## config.mk

```make
export PLATFORM = asap7
export DESIGN_NAME = mux2_rr_stream_flat
export DESIGN_NICKNAME = d
export VERILOG_FILES = /design/src/rtl/mux2_rr_stream_if.sv /design/src/rtl/mux2_rr_stream.sv /design/src/flat_wrapper.sv
export SDC_FILE = /design/constraint.sdc
export NUM_CORES = 1
export LEC_CHECK = 0
export BUFFER_PORTS_ARGS = -buffer_cell BUFx2_ASAP7_75t_R
export CAP_MARGIN = 20
export CORE_AREA = 1 1 5.1 5.3
export CORNER = WC
export CTS_CLUSTER_DIAMETER = 25
export DETAILED_ROUTE_END_ITERATION = 7
export DIE_AREA = 0 0 6.1 6.3
export PLACE_DENSITY = 0.71
export RECOVER_POWER = 50
export SLEW_MARGIN = 20
export SYNTH_ARGS = -nofsm -noshare
export SYNTH_HDL_FRONTEND = slang
export SYNTH_SLANG_ARGS = --single-unit
```

## constraint.sdc

```tcl
# times in ps, capacitances in fF
create_clock -name clk -period 295 [get_ports clk]
set_clock_uncertainty 10 [all_clocks]
set_input_delay 29.5 -clock clk [delete_from_list [all_inputs] [get_ports clk]]
set_output_delay 29.5 -clock clk [all_outputs]
set_load 3 [all_outputs]
```

## src/rtl/mux2_rr_stream_if.sv

```systemverilog
// mux2_rr_stream_if: stream bundle for the 2:1 round-robin selector
// Signals:
//   d0, d0_valid, d0_ready  channel 0 producer handshake
//   d1, d1_valid, d1_ready  channel 1 producer handshake
//   y, y_valid, y_ready     registered output stream
//   s                       channel that produced the current y
// Modports:
//   master  drives the producers and the consumer ready (testbench / upstream side)
//   slave   the selector itself
interface mux2_rr_stream_if #(
    parameter int WIDTH = 4
);
    logic [WIDTH-1:0] d0;
    logic [WIDTH-1:0] d1;
    logic [WIDTH-1:0] y;
    logic             d0_valid;
    logic             d0_ready;
    logic             d1_valid;
    logic             d1_ready;
    logic             y_valid;
    logic             y_ready;
    logic             s;
    modport master (
        output d0, d0_valid, d1, d1_valid, y_ready,
        input  d0_ready, d1_ready, y, y_valid, s
    );
    modport slave (
        input  d0, d0_valid, d1, d1_valid, y_ready,
        output d0_ready, d1_ready, y, y_valid, s
    );
endinterface

```

## src/rtl/mux2_rr_stream.sv

```systemverilog
// mux2_rr_stream: registered, flow-controlled 2:1 stream selector with round-robin or fixed priority
// Ports:
//   clk    rising-edge clock
//   rst_n  synchronous active-low reset
//   bus    slave side of mux2_rr_stream_if: two valid/ready producers in,
//          one-entry registered output stream (y, y_valid, y_ready) and select s out
module mux2_rr_stream #(
    parameter int WIDTH   = 4,
    parameter bit RR_MODE = 1'b1
) (
    input logic             clk,
    input logic             rst_n,
    mux2_rr_stream_if.slave bus
);
    typedef enum logic {EMPTY = 1'b0, FULL = 1'b1} state_t;
    state_t           state_q, state_d;
    logic [WIDTH-1:0] y_q, y_d;
    logic             s_q, s_d;
    logic             last_grant_q, last_grant_d;
    logic             can_load;
    logic             grant;
    logic             g;
    always_comb begin
        // the output register can take a word when empty or when it is being drained this cycle
        can_load     = (state_q == EMPTY) | bus.y_ready;
        // on a tie, the channel that did not win last time goes; a single requester always wins
        g            = (bus.d0_valid & bus.d1_valid) ? (RR_MODE ? ~last_grant_q : 1'b0) : bus.d1_valid;
        grant        = rst_n & can_load & (bus.d0_valid | bus.d1_valid);
        state_d      = grant ? FULL : (bus.y_ready ? EMPTY : state_q);
        y_d          = grant ? (g ? bus.d1 : bus.d0) : y_q;
        s_d          = grant ? g : s_q;
        // priority rotates only on a real transfer, never on idle cycles
        last_grant_d = grant ? g : last_grant_q;
    end
    always_ff @(posedge clk) begin
        if (!rst_n) begin
            state_q      <= EMPTY;
            y_q          <= '0;
            s_q          <= 1'b0;
            last_grant_q <= 1'b1;
        end else begin
            state_q      <= state_d;
            y_q          <= y_d;
            s_q          <= s_d;
            last_grant_q <= last_grant_d;
        end
    end
    assign bus.d0_ready = grant & ~g;
    assign bus.d1_ready = grant & g;
    assign bus.y        = y_q;
    assign bus.y_valid  = (state_q == FULL);
    assign bus.s        = s_q;
endmodule

```

## src/flat_wrapper.sv

```systemverilog
// flat-port wrapper written by rule: the top's interface ports become plain ports
module mux2_rr_stream_flat 
#(
    parameter int WIDTH   = 4,
    parameter bit RR_MODE = 1'b1
)
  (clk, rst_n, bus_d0, bus_d0_valid, bus_d1, bus_d1_valid, bus_y_ready, bus_d0_ready, bus_d1_ready, bus_y, bus_y_valid, bus_s);
  mux2_rr_stream_if #(.WIDTH(WIDTH)) bus_i ();
  input logic clk;
  input logic rst_n;
  input wire logic [$bits(bus_i.d0)-1:0] bus_d0;
  input wire logic [$bits(bus_i.d0_valid)-1:0] bus_d0_valid;
  input wire logic [$bits(bus_i.d1)-1:0] bus_d1;
  input wire logic [$bits(bus_i.d1_valid)-1:0] bus_d1_valid;
  input wire logic [$bits(bus_i.y_ready)-1:0] bus_y_ready;
  output wire logic [$bits(bus_i.d0_ready)-1:0] bus_d0_ready;
  output wire logic [$bits(bus_i.d1_ready)-1:0] bus_d1_ready;
  output wire logic [$bits(bus_i.y)-1:0] bus_y;
  output wire logic [$bits(bus_i.y_valid)-1:0] bus_y_valid;
  output wire logic [$bits(bus_i.s)-1:0] bus_s;
  assign bus_i.d0 = bus_d0;
  assign bus_i.d0_valid = bus_d0_valid;
  assign bus_i.d1 = bus_d1;
  assign bus_i.d1_valid = bus_d1_valid;
  assign bus_i.y_ready = bus_y_ready;
  assign bus_d0_ready = bus_i.d0_ready;
  assign bus_d1_ready = bus_i.d1_ready;
  assign bus_y = bus_i.y;
  assign bus_y_valid = bus_i.y_valid;
  assign bus_s = bus_i.s;
  mux2_rr_stream #(.WIDTH(WIDTH), .RR_MODE(RR_MODE)) u_core (.clk(clk), .rst_n(rst_n), .bus(bus_i));
endmodule
```

Word level (Yosys, flattened, before mapping)
Cells that the tools add are included.
Widths: inputs -> output; s select.
{ "classes": {"n_mux": 4, "bitwise_logic": 10, "n_reduce_logical": 1} }
{ "op_table": {"columns": ["op", "count"], "rows": [
  ["$and 1x1->1", 5],
  ["$mux 4", 1],
  ["$mux 1", 3],
  ["$not 1->1", 3],
  ["$or 1x1->1", 2],
  ["$reduce_bool 2->1", 1]
]} }
{ "totals": {"word_cells": 19, "ff_bits": 7, "output_inout_bits": 8} }

Longest topological paths before layout
Gate-level depths: netlist (run 1).
{ "depth": {"depth_word": 5, "depth_mapped": 4, "depth_no_buf": 4} }

Worst setup path after synthesis (run 1)
No wires, ideal clock.
{ "synth_path": {"path_type": "register to output", "startpoint": "register u_core.state_q, in the netlist u_core.bus.y_valid", "endpoint": "output port bus_d1_ready", "setup_slack_ps": 32.0, "t_arrival_ps": 223.5, "path_stages_with_launch": 4, "t_required_ps": 255.5, "n_path_buf": 1, "path_cell_list": "DFFHQNx1 -> OA21x2 -> OA211x2 -> BUFx2"} }
{ "synth_via": {"elab_chain_cells": 5} }
{ "synth_lines": {"columns": ["element", "line_no", "source"], "rows": [
  ["start: declaration", "mux2_rr_stream.sv:16", "state_t state_q, state_d;"],
  ["start signal: assignment", "mux2_rr_stream.sv:42", "state_q <= state_d;"],
  ["$not 1->1", "mux2_rr_stream.sv:25", "can_load = (state_q == EMPTY) | bus.y_ready;"],
  ["$or 1x1->1", "mux2_rr_stream.sv:25", null],
  ["$and 1x1->1 (2 in series)", "mux2_rr_stream.sv:28", "grant = rst_n & can_load & (bus.d0_valid | bus.d1_valid);"],
  ["$and 1x1->1", "mux2_rr_stream.sv:49", "assign bus.d1_ready = grant & g;"],
  ["end: declaration", "flat_wrapper.sv:17", "output wire logic [$bits(bus_i.d1_ready)-1:0] bus_d1_ready;"]
]} }
No other way between the ends.

Worst setup path after layout (run 1)
{ "layout_path": {"startpoint": "register u_core.state_q, in the netlist u_core.bus.y_valid", "endpoint": "output port bus_d0_ready"} }
{ "layout_via": {"elab_chain_cells": 5} }
{ "layout_lines": {"columns": ["element", "line_no", "source"], "rows": [
  ["$not 1->1", "mux2_rr_stream.sv:25", null],
  ["$or 1x1->1", "mux2_rr_stream.sv:25", null],
  ["$and 1x1->1 (2 in series)", "mux2_rr_stream.sv:28", null],
  ["$and 1x1->1", "mux2_rr_stream.sv:48", "assign bus.d0_ready = grant & ~g;"],
  ["end: declaration", "flat_wrapper.sv:16", "output wire logic [$bits(bus_i.d0_ready)-1:0] bus_d0_ready;"]
]} }
No other way between the ends.

==> results.txt, run 1 <==
----------------------------------------------------
[STA]
  Summed negative setup slack over all endpoints ... -29.3 ps
  Final cycle utilization of the critical path ... 1.05
  Slew at the pin closest to its max-slew limit ... 59.8 ps
  Maximum clock frequency ... 3.22 GHz
  Headroom to the max-slew limit ... 0.813
  Crit path setup slack, layout ... -15.7 ps
  Unrepaired setup endpoints after global routing ... true
  Final hold violation count ... 0
  Setup violators final ... 2
  Time the final worst path needs with I/O delays and setup ... 311 ps
  Pins over their slew limit ... 0

[Routing]
  Number of design-rule violations left by the first detailed-router iteration ... 0
  Average detailed-routed wire length per instance ... 1.18 um
  Final routed wirelength across all metal layers ... 130 um
  Routed vias ... 586
  First-pass iteration count of the detailed router ... 1
  Remaining design rule violation count ... 0
  Routed vias/inst ... 5.33
  Remaining antenna violation count ... 0

[Cells and area]
  Leading cell types in the layout, fill and taps excluded ... BUFx2 (32), DFFHQNx1 (7), INVx1 (6)
  Fill cell instance count of the final layout ... 95
  Growth of design area from synthesis to finish ... 56.8%
  Leading cell type in the layout, fill and taps excluded ... BUFx2
  Number of nets in the layout ... 94
  Layout Utilization ... 0.552
  Count of inserted antenna diode cells ... 0
  Share of final-layout standard cells stronger than drive strength 1 ... 0.638

[Synth]
  Simple-gate share of the synthesized area ... 0.167
  Number of warnings printed during yosys synthesis ... 1
  FFs w/ async S/R, synth ... 0
  Main combinational cell family by area after synthesis ... compound AO/OA/AOI/OAI gates
  Fraction of the mapped netlist area in compound gates ... 0.371
  Share of synthesized area occupied by flip-flops and latches ... 0.354
  Number of synthesized register bits ... 7
  Synthesized cell area ... 5.77 sq um
  Cells after synthesis ... 48
  Most instantiated flip-flop cell in the synthesis netlist ... DFFHQNx1
  Mean instance size in the synthesized netlist ... 0.120 sq um
  Syn nets ... 61
  Distinct cell type count after synthesis ... 17
  Fraction of synthesized cell area in xor and xnor cells ... 0
  Adder and majority gate portion of the synthesized area ... 0

[Floorplanning]
  Die Area ... 38.4 sq um
  Row cnt ... 15
  Top-Level Pins ... 21
  Die extent in x ... 6.10 um
  Floorplan die height ... 6.30 um
  Initial standard-cell utilization of the core ... 0.352
  Area of the core ... 16.4 sq um

[Outcome]
  Violated checks ... setup timing
  Status ... finished with violations

[Setup path]
  Arrival time of data at the critical path endpoint ... 271 ps
  Cell count of the worst reg-to-reg path ... 5
  Critical Path Start Type ... flop
  Crit-path max FO ... 3
  Required arrival time at the worst endpoint ... 256 ps
  Critical Path End Type ... output pin
  Type of the setup path with the least slack ... reg2out

[Pwr]
  Switching share of total power ... 0.283
  Total power ... 65.4 uW
  Leakage power ... 0.110 uW
  Relative contribution of combinational cells to total power ... 0.323
  Clock network power share ... 0.284
  Net switching power of the design ... 18.5 uW
  Internal power ... 46.8 uW
  Peak supply drop ... 2.05 mV
  Cell Pwr Density ... 7220 mW/mm^2
  Register share of total power ... 0.392

[Global routing]
  Pin count of the biggest net entering global routing ... 11
  First-pass GRT wire length ... 201 um
  Aggregate global-route resource usage ... 0.0419
  Total congestion overflow ... 0
  Via count of the first global-routing pass ... 532

[Placed design]
  Final weighted congestion in routability-driven placement ... 0.461
  Detail Placement HPWL ... 97.7 um
  Pre-CTS setup slack ... 20.6 ps
  Number of buffer cells added on primary ports ... 20

[Clocking]
  Clock slew at reported path FFs ... 23 ps
  Buffer type at the clock tree root ... BUFx2
  Maximum level of the CTS H-tree ... 1
  Sink Count ... 7
  Longest Clk Path Bufs ... 2
  TritonCTS clock tree ... done
  Skew-Pair Late Insertion Delay ... 54 ps
  Total clock buffers created by CTS ... 3

[Job]
  Maximum capacitance violations ... 0

[Min path]
  Type of the tightest min-delay check ... in2reg
  Cells on Worst Hold Path ... 4

----------------------------------------------------
-- registers in the layout, summed over array words and instances (netlist names) --
name and flops:
u_core.bus.s 1, u_core.bus.y_valid 1, u_core.last_grant_q 1, u_core.bus.y 4
-- critical path, stage by stage (launching register included) --
cell	delay, ps
DFFHQNx1	83
OA21x2	45
OA21x2	29
AND2x2	33
BUFx6f	27
-- power groups by stage --
stage	combinational (uW)	sequential, uW	clock, uW
global route	22.1	25.7	19.8
floorplan	13.1	26.1	0
detailed placement	18.2	26.5	0
finish	21.1	25.7	18.6
CTS	20.2	25.7	18.7
global placement	18.3	26.5	0
-- cell usage after synthesis, types with 2 or more instances --
master    number  area (sq um)
DFFHQNx1       7          2.04
INVx1          6         0.262
OA211x2        5         0.583
AND3x1         4         0.350
AO21x1         4         0.350
AO21x2         4         0.408
AND2x2         3         0.262
OA21x2         3         0.306
OAI21x1        3         0.350
NOR2x1         2         0.175
-- timing repair --
item | 4_1_cts | 5_1_grt
setup endpoints to repair | 2 | 2
hold buffers | 0 | 0
pin swaps | 2 | 2
setup buffers | 4 | 4
gates resized for setup | 5 | 0
endpoints found under the hold margin | 0 | 0
-- path summary, 6_finish.rpt --
path,end,from,slack [ps]
max,bus_d0_ready,u_core.bus.y_valid$_SDFFE_PN0P_,-16
min,u_core.last_grant_q$_SDFFE_PN1P_,bus_y_ready,22
max reg2reg,u_core.bus.s$_SDFFE_PN0P_,u_core.bus.y_valid$_SDFFE_PN0P_,19
min reg2reg,u_core.bus.s$_SDFFE_PN0P_,u_core.bus.s$_SDFFE_PN0P_,94
-- cells by family after synthesis --
kind of cell	count (synthesis)
DFF	7
and+or+nand+nor	11
buffers and inverters	10
AOI/OAI and AO/OA	20
-- cell type report --
cell class,instances,area (sq um),area share
clock buffers,4,0.292,0.0322
inverters,7,0.321,0.0354
multi-input cells,31,3.11,0.343
flip-flops and latches,7,2.04,0.225
well taps,30,0.875,0.0966
repair buffers,31,2.42,0.267
-- through the flow --
| stage | std cells | hold slack (ps) | instance area, sq um |
|---|---|---|---|
| 6_report | 110 | 22.5 | 9.05 |
| 5_1_grt | 110 | 23.7 | 9.05 |
| 4_1_cts | 106 | 22.1 | 8.76 |
| 3_5_place_dp | 98 | 83.0 | 8.02 |
| 3_3_place_gp | 98 | 83.2 | 8.02 |
| 2_1_floorplan | 48 | 30.4 | 5.77 |
-- per-layer routing --
| layer | share of wire | vias up | wire length (um) | global-route usage |
|---|---|---|---|---|
| M7 | 0 | - | 0 | 0 |
| M6 | 0 | 0 | 0 | 0 |
| M5 | 0.092 | 0 | 12 | 0.0413 |
| M4 | 0.14 | 10 | 18 | 0.0218 |
| M3 | 0.42 | 37 | 54 | 0.0627 |
| M2 | 0.35 | 311 | 45 | 0.0859 |
| M1 | - | 228 | - | - |
No activity file was read; power rests on OpenSTA's default activity.
==> run 2: changes to the inputs <==
--- a/config.mk
+++ b/config.mk
@@ -7,12 +7,15 @@
 export LEC_CHECK = 0
 export BUFFER_PORTS_ARGS = -buffer_cell BUFx2_ASAP7_75t_R
 export CAP_MARGIN = 20
-export CORE_AREA = 1 1 5.1 5.3
+export CELL_PAD_IN_SITES_DETAIL_PLACEMENT = 1
+export CELL_PAD_IN_SITES_GLOBAL_PLACEMENT = 2
+export CORE_MARGIN = 1
+export CORE_UTILIZATION = 28
 export CORNER = WC
+export CTS_BUF_LIST = BUFx8_ASAP7_75t_R
 export CTS_CLUSTER_DIAMETER = 25
 export DETAILED_ROUTE_END_ITERATION = 7
-export DIE_AREA = 0 0 6.1 6.3
-export PLACE_DENSITY = 0.71
+export PLACE_DENSITY = 0.89
 export RECOVER_POWER = 50
 export SLEW_MARGIN = 20
 export SYNTH_ARGS = -nofsm -noshare
==> results.txt, run 2 (synthesis results as in run 1) <==
----------------------------------------------------
[Cells and area]
  Final instance count without filler cells ... 107 (-2.7%)
  Leading cell types in the layout, fill and taps excluded ... BUFx2 (22), INVx1 (7), DFFHQNx1 (7)
  Share of final-layout standard cells stronger than drive strength 1 ... 0.600 (-0.0375)
  Number of nets in the layout ... 89 (-5.3%)
  Leading cell type in the layout, fill and taps excluded ... BUFx2
  Growth of design area from synthesis to finish ... 58.6%
  Number of flip-flops under the largest register name ... 4 (unchanged)
  Count of inserted antenna diode cells ... 0 (unchanged)

[Clocking]
  TritonCTS clock tree ... done
  Longest Clk Path Bufs ... 2 (unchanged)
  Sink Count ... 7 (unchanged)
  Skew-Pair Late Insertion Delay ... 58 ps (+4 ps)
  Maximum level of the CTS H-tree ... 1 (unchanged)
  Buffer type at the clock tree root ... BUFx8
  Total clock buffers created by CTS ... 3 (unchanged)
  Clock slew at reported path FFs ... 15 ps (-8 ps)

[STA]
  Time the final worst path needs with I/O delays and setup ... 312 ps (+1.71 ps)
  Pins over their slew limit ... 0 (unchanged)
  Crit path setup slack, layout ... -17.4 ps (-1.71 ps)
  Final hold violation count ... 0 (unchanged)
  Slew at the pin closest to its max-slew limit ... 85.9 ps (+26.0 ps)
  Setup violators final ... 2 (unchanged)
  Summed negative setup slack over all endpoints ... -33.3 ps (-3.97 ps)
  Headroom to the max-slew limit ... 0.732 (-0.0814)
  WHS ... 20.9 ps (-1.60 ps)
  Final cycle utilization of the critical path ... 1.06 (+0.00581)
  Maximum clock frequency ... 3.20 GHz (-0.55%)
  Unrepaired setup endpoints after global routing ... true

[Setup path]
  Worst path top cell family by delay ... compound AO/OA/AOI/OAI gates
  Critical Path End Type ... output pin
  Arrival time of data at the critical path endpoint ... 273 ps (+2 ps)
  Largest stage delay on the critical path ... 77 ps (-5 ps)
  Cell repeated most along the worst path ... OA21x2
  Crit-path max FO ... 3 (unchanged)
  Critical Path Start Type ... flop
  Critical path cell sequence ... OA21x2, OA21x2, AND2x4, BUFx6f
  WP buf/inv ... 1 (unchanged)
  Required arrival time at the worst endpoint ... 256 ps (about the same)
  Type of the setup path with the least slack ... reg2out
  Slowest-stage cell, CP ... DFFHQNx1

[Placed design]
  Final weighted congestion in routability-driven placement ... 0.472 (+2.5%)
  Placed Cells incl. Taps ... 100 (+2.0%)
  Detail Placement HPWL ... 113 um (+16%)
  Number of buffer cells added on primary ports ... 20 (unchanged)

[Pwr]
  Cell Pwr Density ... 9090 mW/mm^2 (+26%)
  Leakage power ... 0.116 uW (+5.4%)
  Peak supply drop ... 3.55 mV (+73%)

[Routing]
  Wire length on M4 ... 13 um (-28%)
  Number of design-rule violations left by the first detailed-router iteration ... 8 (+8)
  Routed vias/inst ... 4.72 (-11%)
  Remaining design rule violation count ... 0 (unchanged)
  Routed vias ... 505 (-14%)
  Average detailed-routed wire length per instance ... 1.36 um (+15%)
  First-pass iteration count of the detailed router ... 3 (+2)
  Total M3 wirelength after detailed routing ... 61 um (+13%)
  Remaining antenna violation count ... 0 (unchanged)
  Final routed wirelength across all metal layers ... 145 um (+12%)
  Wire length on M2 ... 56 um (+24%)

[Global routing]
  First-pass GRT wire length ... 238 um (+18%)
  Total congestion overflow ... 0 (unchanged)
  Via count of the first global-routing pass ... 537 (+0.94%)
  Aggregate global-route resource usage ... 0.0469 (+0.00495)
  Pin count of the biggest net entering global routing ... 11 (unchanged)

[Floorplanning]
  Area of the core ... 19.4 sq um (+18%)
  Initial standard-cell utilization of the core ... 0.298 (-0.0538)
  Top-Level Pins ... 21 (unchanged)
  Die extent in x ... 6.54 um (+7.2%)
  Floorplan die height ... 6.54 um (+3.8%)
  Row cnt ... 16 (+1)
  Die Area ... 42.8 sq um (+11%)

[Job]
  Maximum capacitance violations ... 0 (unchanged)

[Outcome]
  Violated checks ... setup timing
  Status ... finished with violations

[Min path]
  Type of the tightest min-delay check ... in2reg

----------------------------------------------------
## run 2: cell types whose count changed in the layout (fill, tap and decap cells not counted), sizes merged
cell | before | now
INV | 7 | 8
BUF | 35 | 29
## run 2: worst reg2reg max path: cells and delay by family (launching register included)
family | cells | stage delay [ps]
flops | 1 | 87
compound gates | 3 | 119
buf+inv | 2 | 67
## run 2: worst paths after layout
kind                                          from                               end  slack, ps  cells after the start
setup / recovery   u_core.bus.y_valid$_SDFFE_PN0P_                      bus_d0_ready        -17                      4
hold / removal                         bus_y_ready  u_core.last_grant_q$_SDFFE_PN1P_         21                      4
setup reg to reg  u_core.last_grant_q$_SDFFE_PN1P_      u_core.bus.y[3]$_SDFFE_PN0P_          8                      5
hold reg to reg          u_core.bus.s$_SDFFE_PN0P_         u_core.bus.s$_SDFFE_PN0P_         95                      2
## run 2: routing by layer
layer  track usage  share of wire  up-vias
M1               -              -      218
M2          0.0933           0.39      244
M3          0.0754           0.42       31
M4          0.0230          0.090       12
M5          0.0430          0.090        0
M6               0              0        0
M7               0              0        -
## run 2: power breakdown
| group | total, uW | internal, uW | leakage (uW) | switching [uW] |
|---|---|---|---|---|
| Sequential | 25.8 | 24.9 | 0.0203 | 0.844 |
| Clock | 36.6 | 27.3 | 0.0103 | 9.28 |
| Combinational | 20.8 | 11.1 | 0.0855 | 9.64 |
| Total | 83.2 | 63.3 | 0.116 | 19.8 |
## run 2: cell type report
cell class | instances | area [sq um]
clock inverters | 1 | 0.0437
multi-input cells | 31 | 3.16
repair buffers | 26 | 2.13
flip-flops and latches | 7 | 2.04
clock buffers | 3 | 0.525
fillers | 152 | 10.2
well taps | 32 | 0.933
inverters | 7 | 0.321
## run 2: repair_timing
action,in CTS,in global routing
setup endpoints to repair,2,5
setup buffers,2,1
gates resized for setup,8,1
hold buffers,0,0
pin swaps,2,2
## run 2: metrics by stage
stage | total power, uW | cell area (sq um) | utilization | setup WS [ps]
5_1_grt | 85.8 | 9.16 | 0.473 | -24.3
3_3_place_gp | 44.9 | 8.08 | 0.417 | 20.2
2_1_floorplan | 39.2 | 5.77 | - | 32.0
4_1_cts | 83.1 | 9.05 | 0.468 | -21.9
6_report | 83.2 | 9.16 | 0.473 | -17.4
3_5_place_dp | 45.0 | 8.08 | 0.417 | 19.7
==> run 3: changes to the inputs <==
--- a/config.mk
+++ b/config.mk
@@ -5,19 +5,19 @@
 export SDC_FILE = /design/constraint.sdc
 export NUM_CORES = 1
 export LEC_CHECK = 0
-export BUFFER_PORTS_ARGS = -buffer_cell BUFx2_ASAP7_75t_R
+export ABC_AREA = 1
 export CAP_MARGIN = 20
 export CELL_PAD_IN_SITES_DETAIL_PLACEMENT = 1
 export CELL_PAD_IN_SITES_GLOBAL_PLACEMENT = 2
 export CORE_MARGIN = 1
-export CORE_UTILIZATION = 28
+export CORE_UTILIZATION = 35
 export CORNER = WC
 export CTS_BUF_LIST = BUFx8_ASAP7_75t_R
 export CTS_CLUSTER_DIAMETER = 25
 export DETAILED_ROUTE_END_ITERATION = 7
-export PLACE_DENSITY = 0.89
+export DONT_BUFFER_PORTS = 1
+export PLACE_DENSITY = 0.87
 export RECOVER_POWER = 50
-export SLEW_MARGIN = 20
 export SYNTH_ARGS = -nofsm -noshare
 export SYNTH_HDL_FRONTEND = slang
 export SYNTH_SLANG_ARGS = --single-unit
==> results.txt, run 3 <==
----------------------------------------------------
[Outcome]
  Status ... finished with violations
  Violated checks ... setup timing

[Placed design]
  Final weighted congestion in routability-driven placement ... 0.458 (-3.0%)
  Placed Cells incl. Taps ... 91 (-9.0%)
  Detail Placement HPWL ... 96.9 um (-15%)
  Number of buffer cells added on primary ports ... 0 (-100%)

[Routing]
  Final routed wirelength across all metal layers ... 136 um (-6.2%)
  Routed vias/inst ... 4.43 (-6.1%)
  Total M3 wirelength after detailed routing ... 66 um (+8.2%)
  Wire length on M2 ... 47 um (-16%)
  Remaining design rule violation count ... 0 (unchanged)
  Number of design-rule violations left by the first detailed-router iteration ... 1 (-7)
  First-pass iteration count of the detailed router ... 2 (-1)
  Average detailed-routed wire length per instance ... 1.17 um (-13%)
  Routed vias ... 514 (+1.8%)
  Wire length on M4 ... 11 um (-15%)
  Remaining antenna violation count ... 0 (unchanged)

[STA]
  Final hold violation count ... 0 (unchanged)
  Pins over their slew limit ... 0 (unchanged)
  Crit path setup slack, layout ... -1.00 ps (+16.4 ps)
  Maximum clock frequency ... 3.38 GHz (+5.5%)
  Setup violators final ... 1 (-1)
  Time the final worst path needs with I/O delays and setup ... 296 ps (-16.4 ps)
  Final cycle utilization of the critical path ... 1.00 (-0.0557)
  Headroom to the max-slew limit ... 0.741 (+0.00971)
  Slew at the pin closest to its max-slew limit ... 82.8 ps (-3.11 ps)
  Summed negative setup slack over all endpoints ... -1.00 ps (+32.3 ps)
  WHS ... 1.67 ps (-19.2 ps)
  Unrepaired setup endpoints after global routing ... true

[Synth]
  Number of synthesized register bits ... 7 (unchanged)
  Most instantiated flip-flop cell in the synthesis netlist ... DFFHQNx1
  Top cells by area, synth ... DFFHQNx1 (31%), OAI21x1 (20%), NAND2x1 (13%)
  Post-synth top area cell ... DFFHQNx1
  Cells after synthesis ... 59 (+23%)
  Mean instance size in the synthesized netlist ... 0.110 sq um (-8.6%)
  FFs w/ async S/R, synth ... 0 (unchanged)
  Top-count cell post-synth ... INVx1
  Syn nets ... 72 (+18%)
  Distinct cell type count after synthesis ... 11 (-6)
  Top cell types by occurrence after synthesis ... INVx1 (14), OAI21x1 (11), NAND2x1 (10)
  Yosys top cell area share ... 0.315 (-0.0389)
  Number of warnings printed during yosys synthesis ... 1 (unchanged)
  Synthesized cell area ... 6.49 sq um (+12%)
  Share of synthesized area occupied by flip-flops and latches ... 0.315 (-0.0389)

[Setup path]
  Required arrival time at the worst endpoint ... 256 ps (about the same)
  Slowest-stage cell, CP ... DFFHQNx1
  Critical Path End Type ... output pin
  Arrival time of data at the critical path endpoint ... 257 ps (-16 ps)
  Critical path cell sequence ... OAI21x1, NOR2x2, NAND2x2, INVx2
  Crit-path max FO ... 4 (+1)
  Worst path top cell family by delay ... flip-flops
  Largest stage delay on the critical path ... 83 ps (+5 ps)
  WP buf/inv ... 1 (unchanged)
  Critical Path Start Type ... flop
  Type of the setup path with the least slack ... reg2out

[Clocking]
  Longest Clk Path Bufs ... 2 (unchanged)
  TritonCTS clock tree ... done
  Skew-Pair Late Insertion Delay ... 59 ps (about the same)
  Buffer type at the clock tree root ... BUFx8
  Maximum level of the CTS H-tree ... 1 (unchanged)
  Total clock buffers created by CTS ... 3 (unchanged)
  Clock slew at reported path FFs ... 15 ps (about the same)
  Sink Count ... 7 (unchanged)

[Global routing]
  Via count of the first global-routing pass ... 603 (+12%)
  Total congestion overflow ... 0 (unchanged)
  Pin count of the biggest net entering global routing ... 6 (-5)
  Aggregate global-route resource usage ... 0.0445 (-0.00237)
  First-pass GRT wire length ... 221 um (-7.1%)

[Pwr]
  Peak supply drop ... 2.71 mV (-24%)
  Leakage power ... 0.108 uW (-7.3%)
  Total power ... 83.0 uW (-0.23%)
  Cell Pwr Density ... 8550 mW/mm^2 (-5.9%)

[Floorplanning]
  Top-Level Pins ... 21 (unchanged)
  Die Area ... 39.8 sq um (-7.1%)
  Row cnt ... 15 (-1)
  Initial standard-cell utilization of the core ... 0.376 (+0.0773)
  Floorplan die height ... 6.31 um (-3.6%)
  Area of the core ... 17.3 sq um (-11%)
  Die extent in x ... 6.31 um (-3.6%)

[Cells and area]
  Growth of design area from synthesis to finish ... 49.7%
  Leading cell type in the layout, fill and taps excluded ... BUFx2
  Final instance count without filler cells ... 116 (+8.4%)
  Leading cell types in the layout, fill and taps excluded ... BUFx2 (22), INVx1 (14), OAI21x1 (11)
  Number of nets in the layout ... 100 (+12%)
  Number of flip-flops under the largest register name ... 4 (unchanged)
  Count of inserted antenna diode cells ... 0 (unchanged)
  Share of final-layout standard cells stronger than drive strength 1 ... 0.419 (-0.181)

[Job]
  Maximum capacitance violations ... 0 (unchanged)

[Min path]
  Type of the tightest min-delay check ... in2reg

----------------------------------------------------
run 3: cell count changes after synthesis, moves of 2 or more:
cell | previous run | this run
OA211x2 | 5 | 0
NOR2x2 | 0 | 2
AO21x1 | 4 | 0
OAI21x1 | 3 | 11
INVx1 | 6 | 14
AND3x1 | 4 | 0
AO21x2 | 4 | 0
NOR2x1 | 2 | 9
NAND2x1 | 1 | 10
AND2x2 | 3 | 1
run 3: routing by layer:
metal	share of wire	global-route usage
M7	0	0
M5	0.081	0.0379
M6	0	0
M2	0.35	0.0646
M4	0.081	0.0196
M3	0.49	0.0962
run 3: path summary, 6_finish.rpt:
check / start / endpoint / slack [ps] / cells past startpoint
min reg2reg: u_core.bus.y[2]$_SDFFE_PN0P_ / u_core.bus.y[2]$_SDFFE_PN0P_ / 95 / 3
min: bus_y_ready / u_core.bus.y_valid$_SDFFE_PN0P_ / 2 / 3
max: u_core.bus.y_valid$_SDFFE_PN0P_ / bus_d1_ready / -1 / 4
max reg2reg: u_core.bus.y_valid$_SDFFE_PN0P_ / u_core.last_grant_q$_SDFFE_PN1P_ / 7 / 5
run 3: cell families after synthesis:
group           synth area share
simple gates               0.351
buf+inv                    0.106
compound gates             0.229
flops                      0.315
run 3: timing repair:
| action | 4_1_cts | 5_1_grt |
|---|---|---|
| setup endpoints to repair | 2 | 4 |
| gates resized for setup | 2 | 1 |
| hold buffers | 16 | 0 |
| pin swaps | 0 | 3 |
| endpoints found under the hold margin | 7 | 0 |
| setup buffers | 4 | 2 |
| gates cloned | 0 | 0 |
run 3: cell type report:
| type | instances | area, sq um |
|---|---|---|
| Fill cell | 147 | 7.57 |
| Multi-Input combinational cell | 37 | 3.82 |
| Sequential cell | 7 | 2.04 |
| Timing Repair Buffer | 24 | 1.78 |
| Tap cell | 30 | 0.875 |
| Inverter | 14 | 0.627 |
| Clock buffer | 3 | 0.525 |
| Clock inverter | 1 | 0.0437 |
run 3: tightest hold or removal path: stages:
cell	delay, ps
BUFx2	19
OA21x2	28
NOR2x1	12
run 3: per-stage QoR:
stage               setup slack, ps  instance area (sq um)   util
floorplan                     -2.45                   6.50      -
global placement               31.1                   7.52  0.435
detailed placement             26.0                   7.52  0.435
CTS                          -0.986                   9.62  0.557
global route                  -10.3                   9.71  0.562
finish                        -1.00                   9.71  0.562
run 3: power breakdown:
| part | leakage (uW) | switching [uW] | internal, uW |
|---|---|---|---|
| sequential | 0.0205 | 1.36 | 25.1 |
| combinational | 0.0768 | 11.3 | 8.31 |
| clock | 0.0103 | 9.49 | 27.4 |
| total | 0.108 | 22.1 | 60.7 |
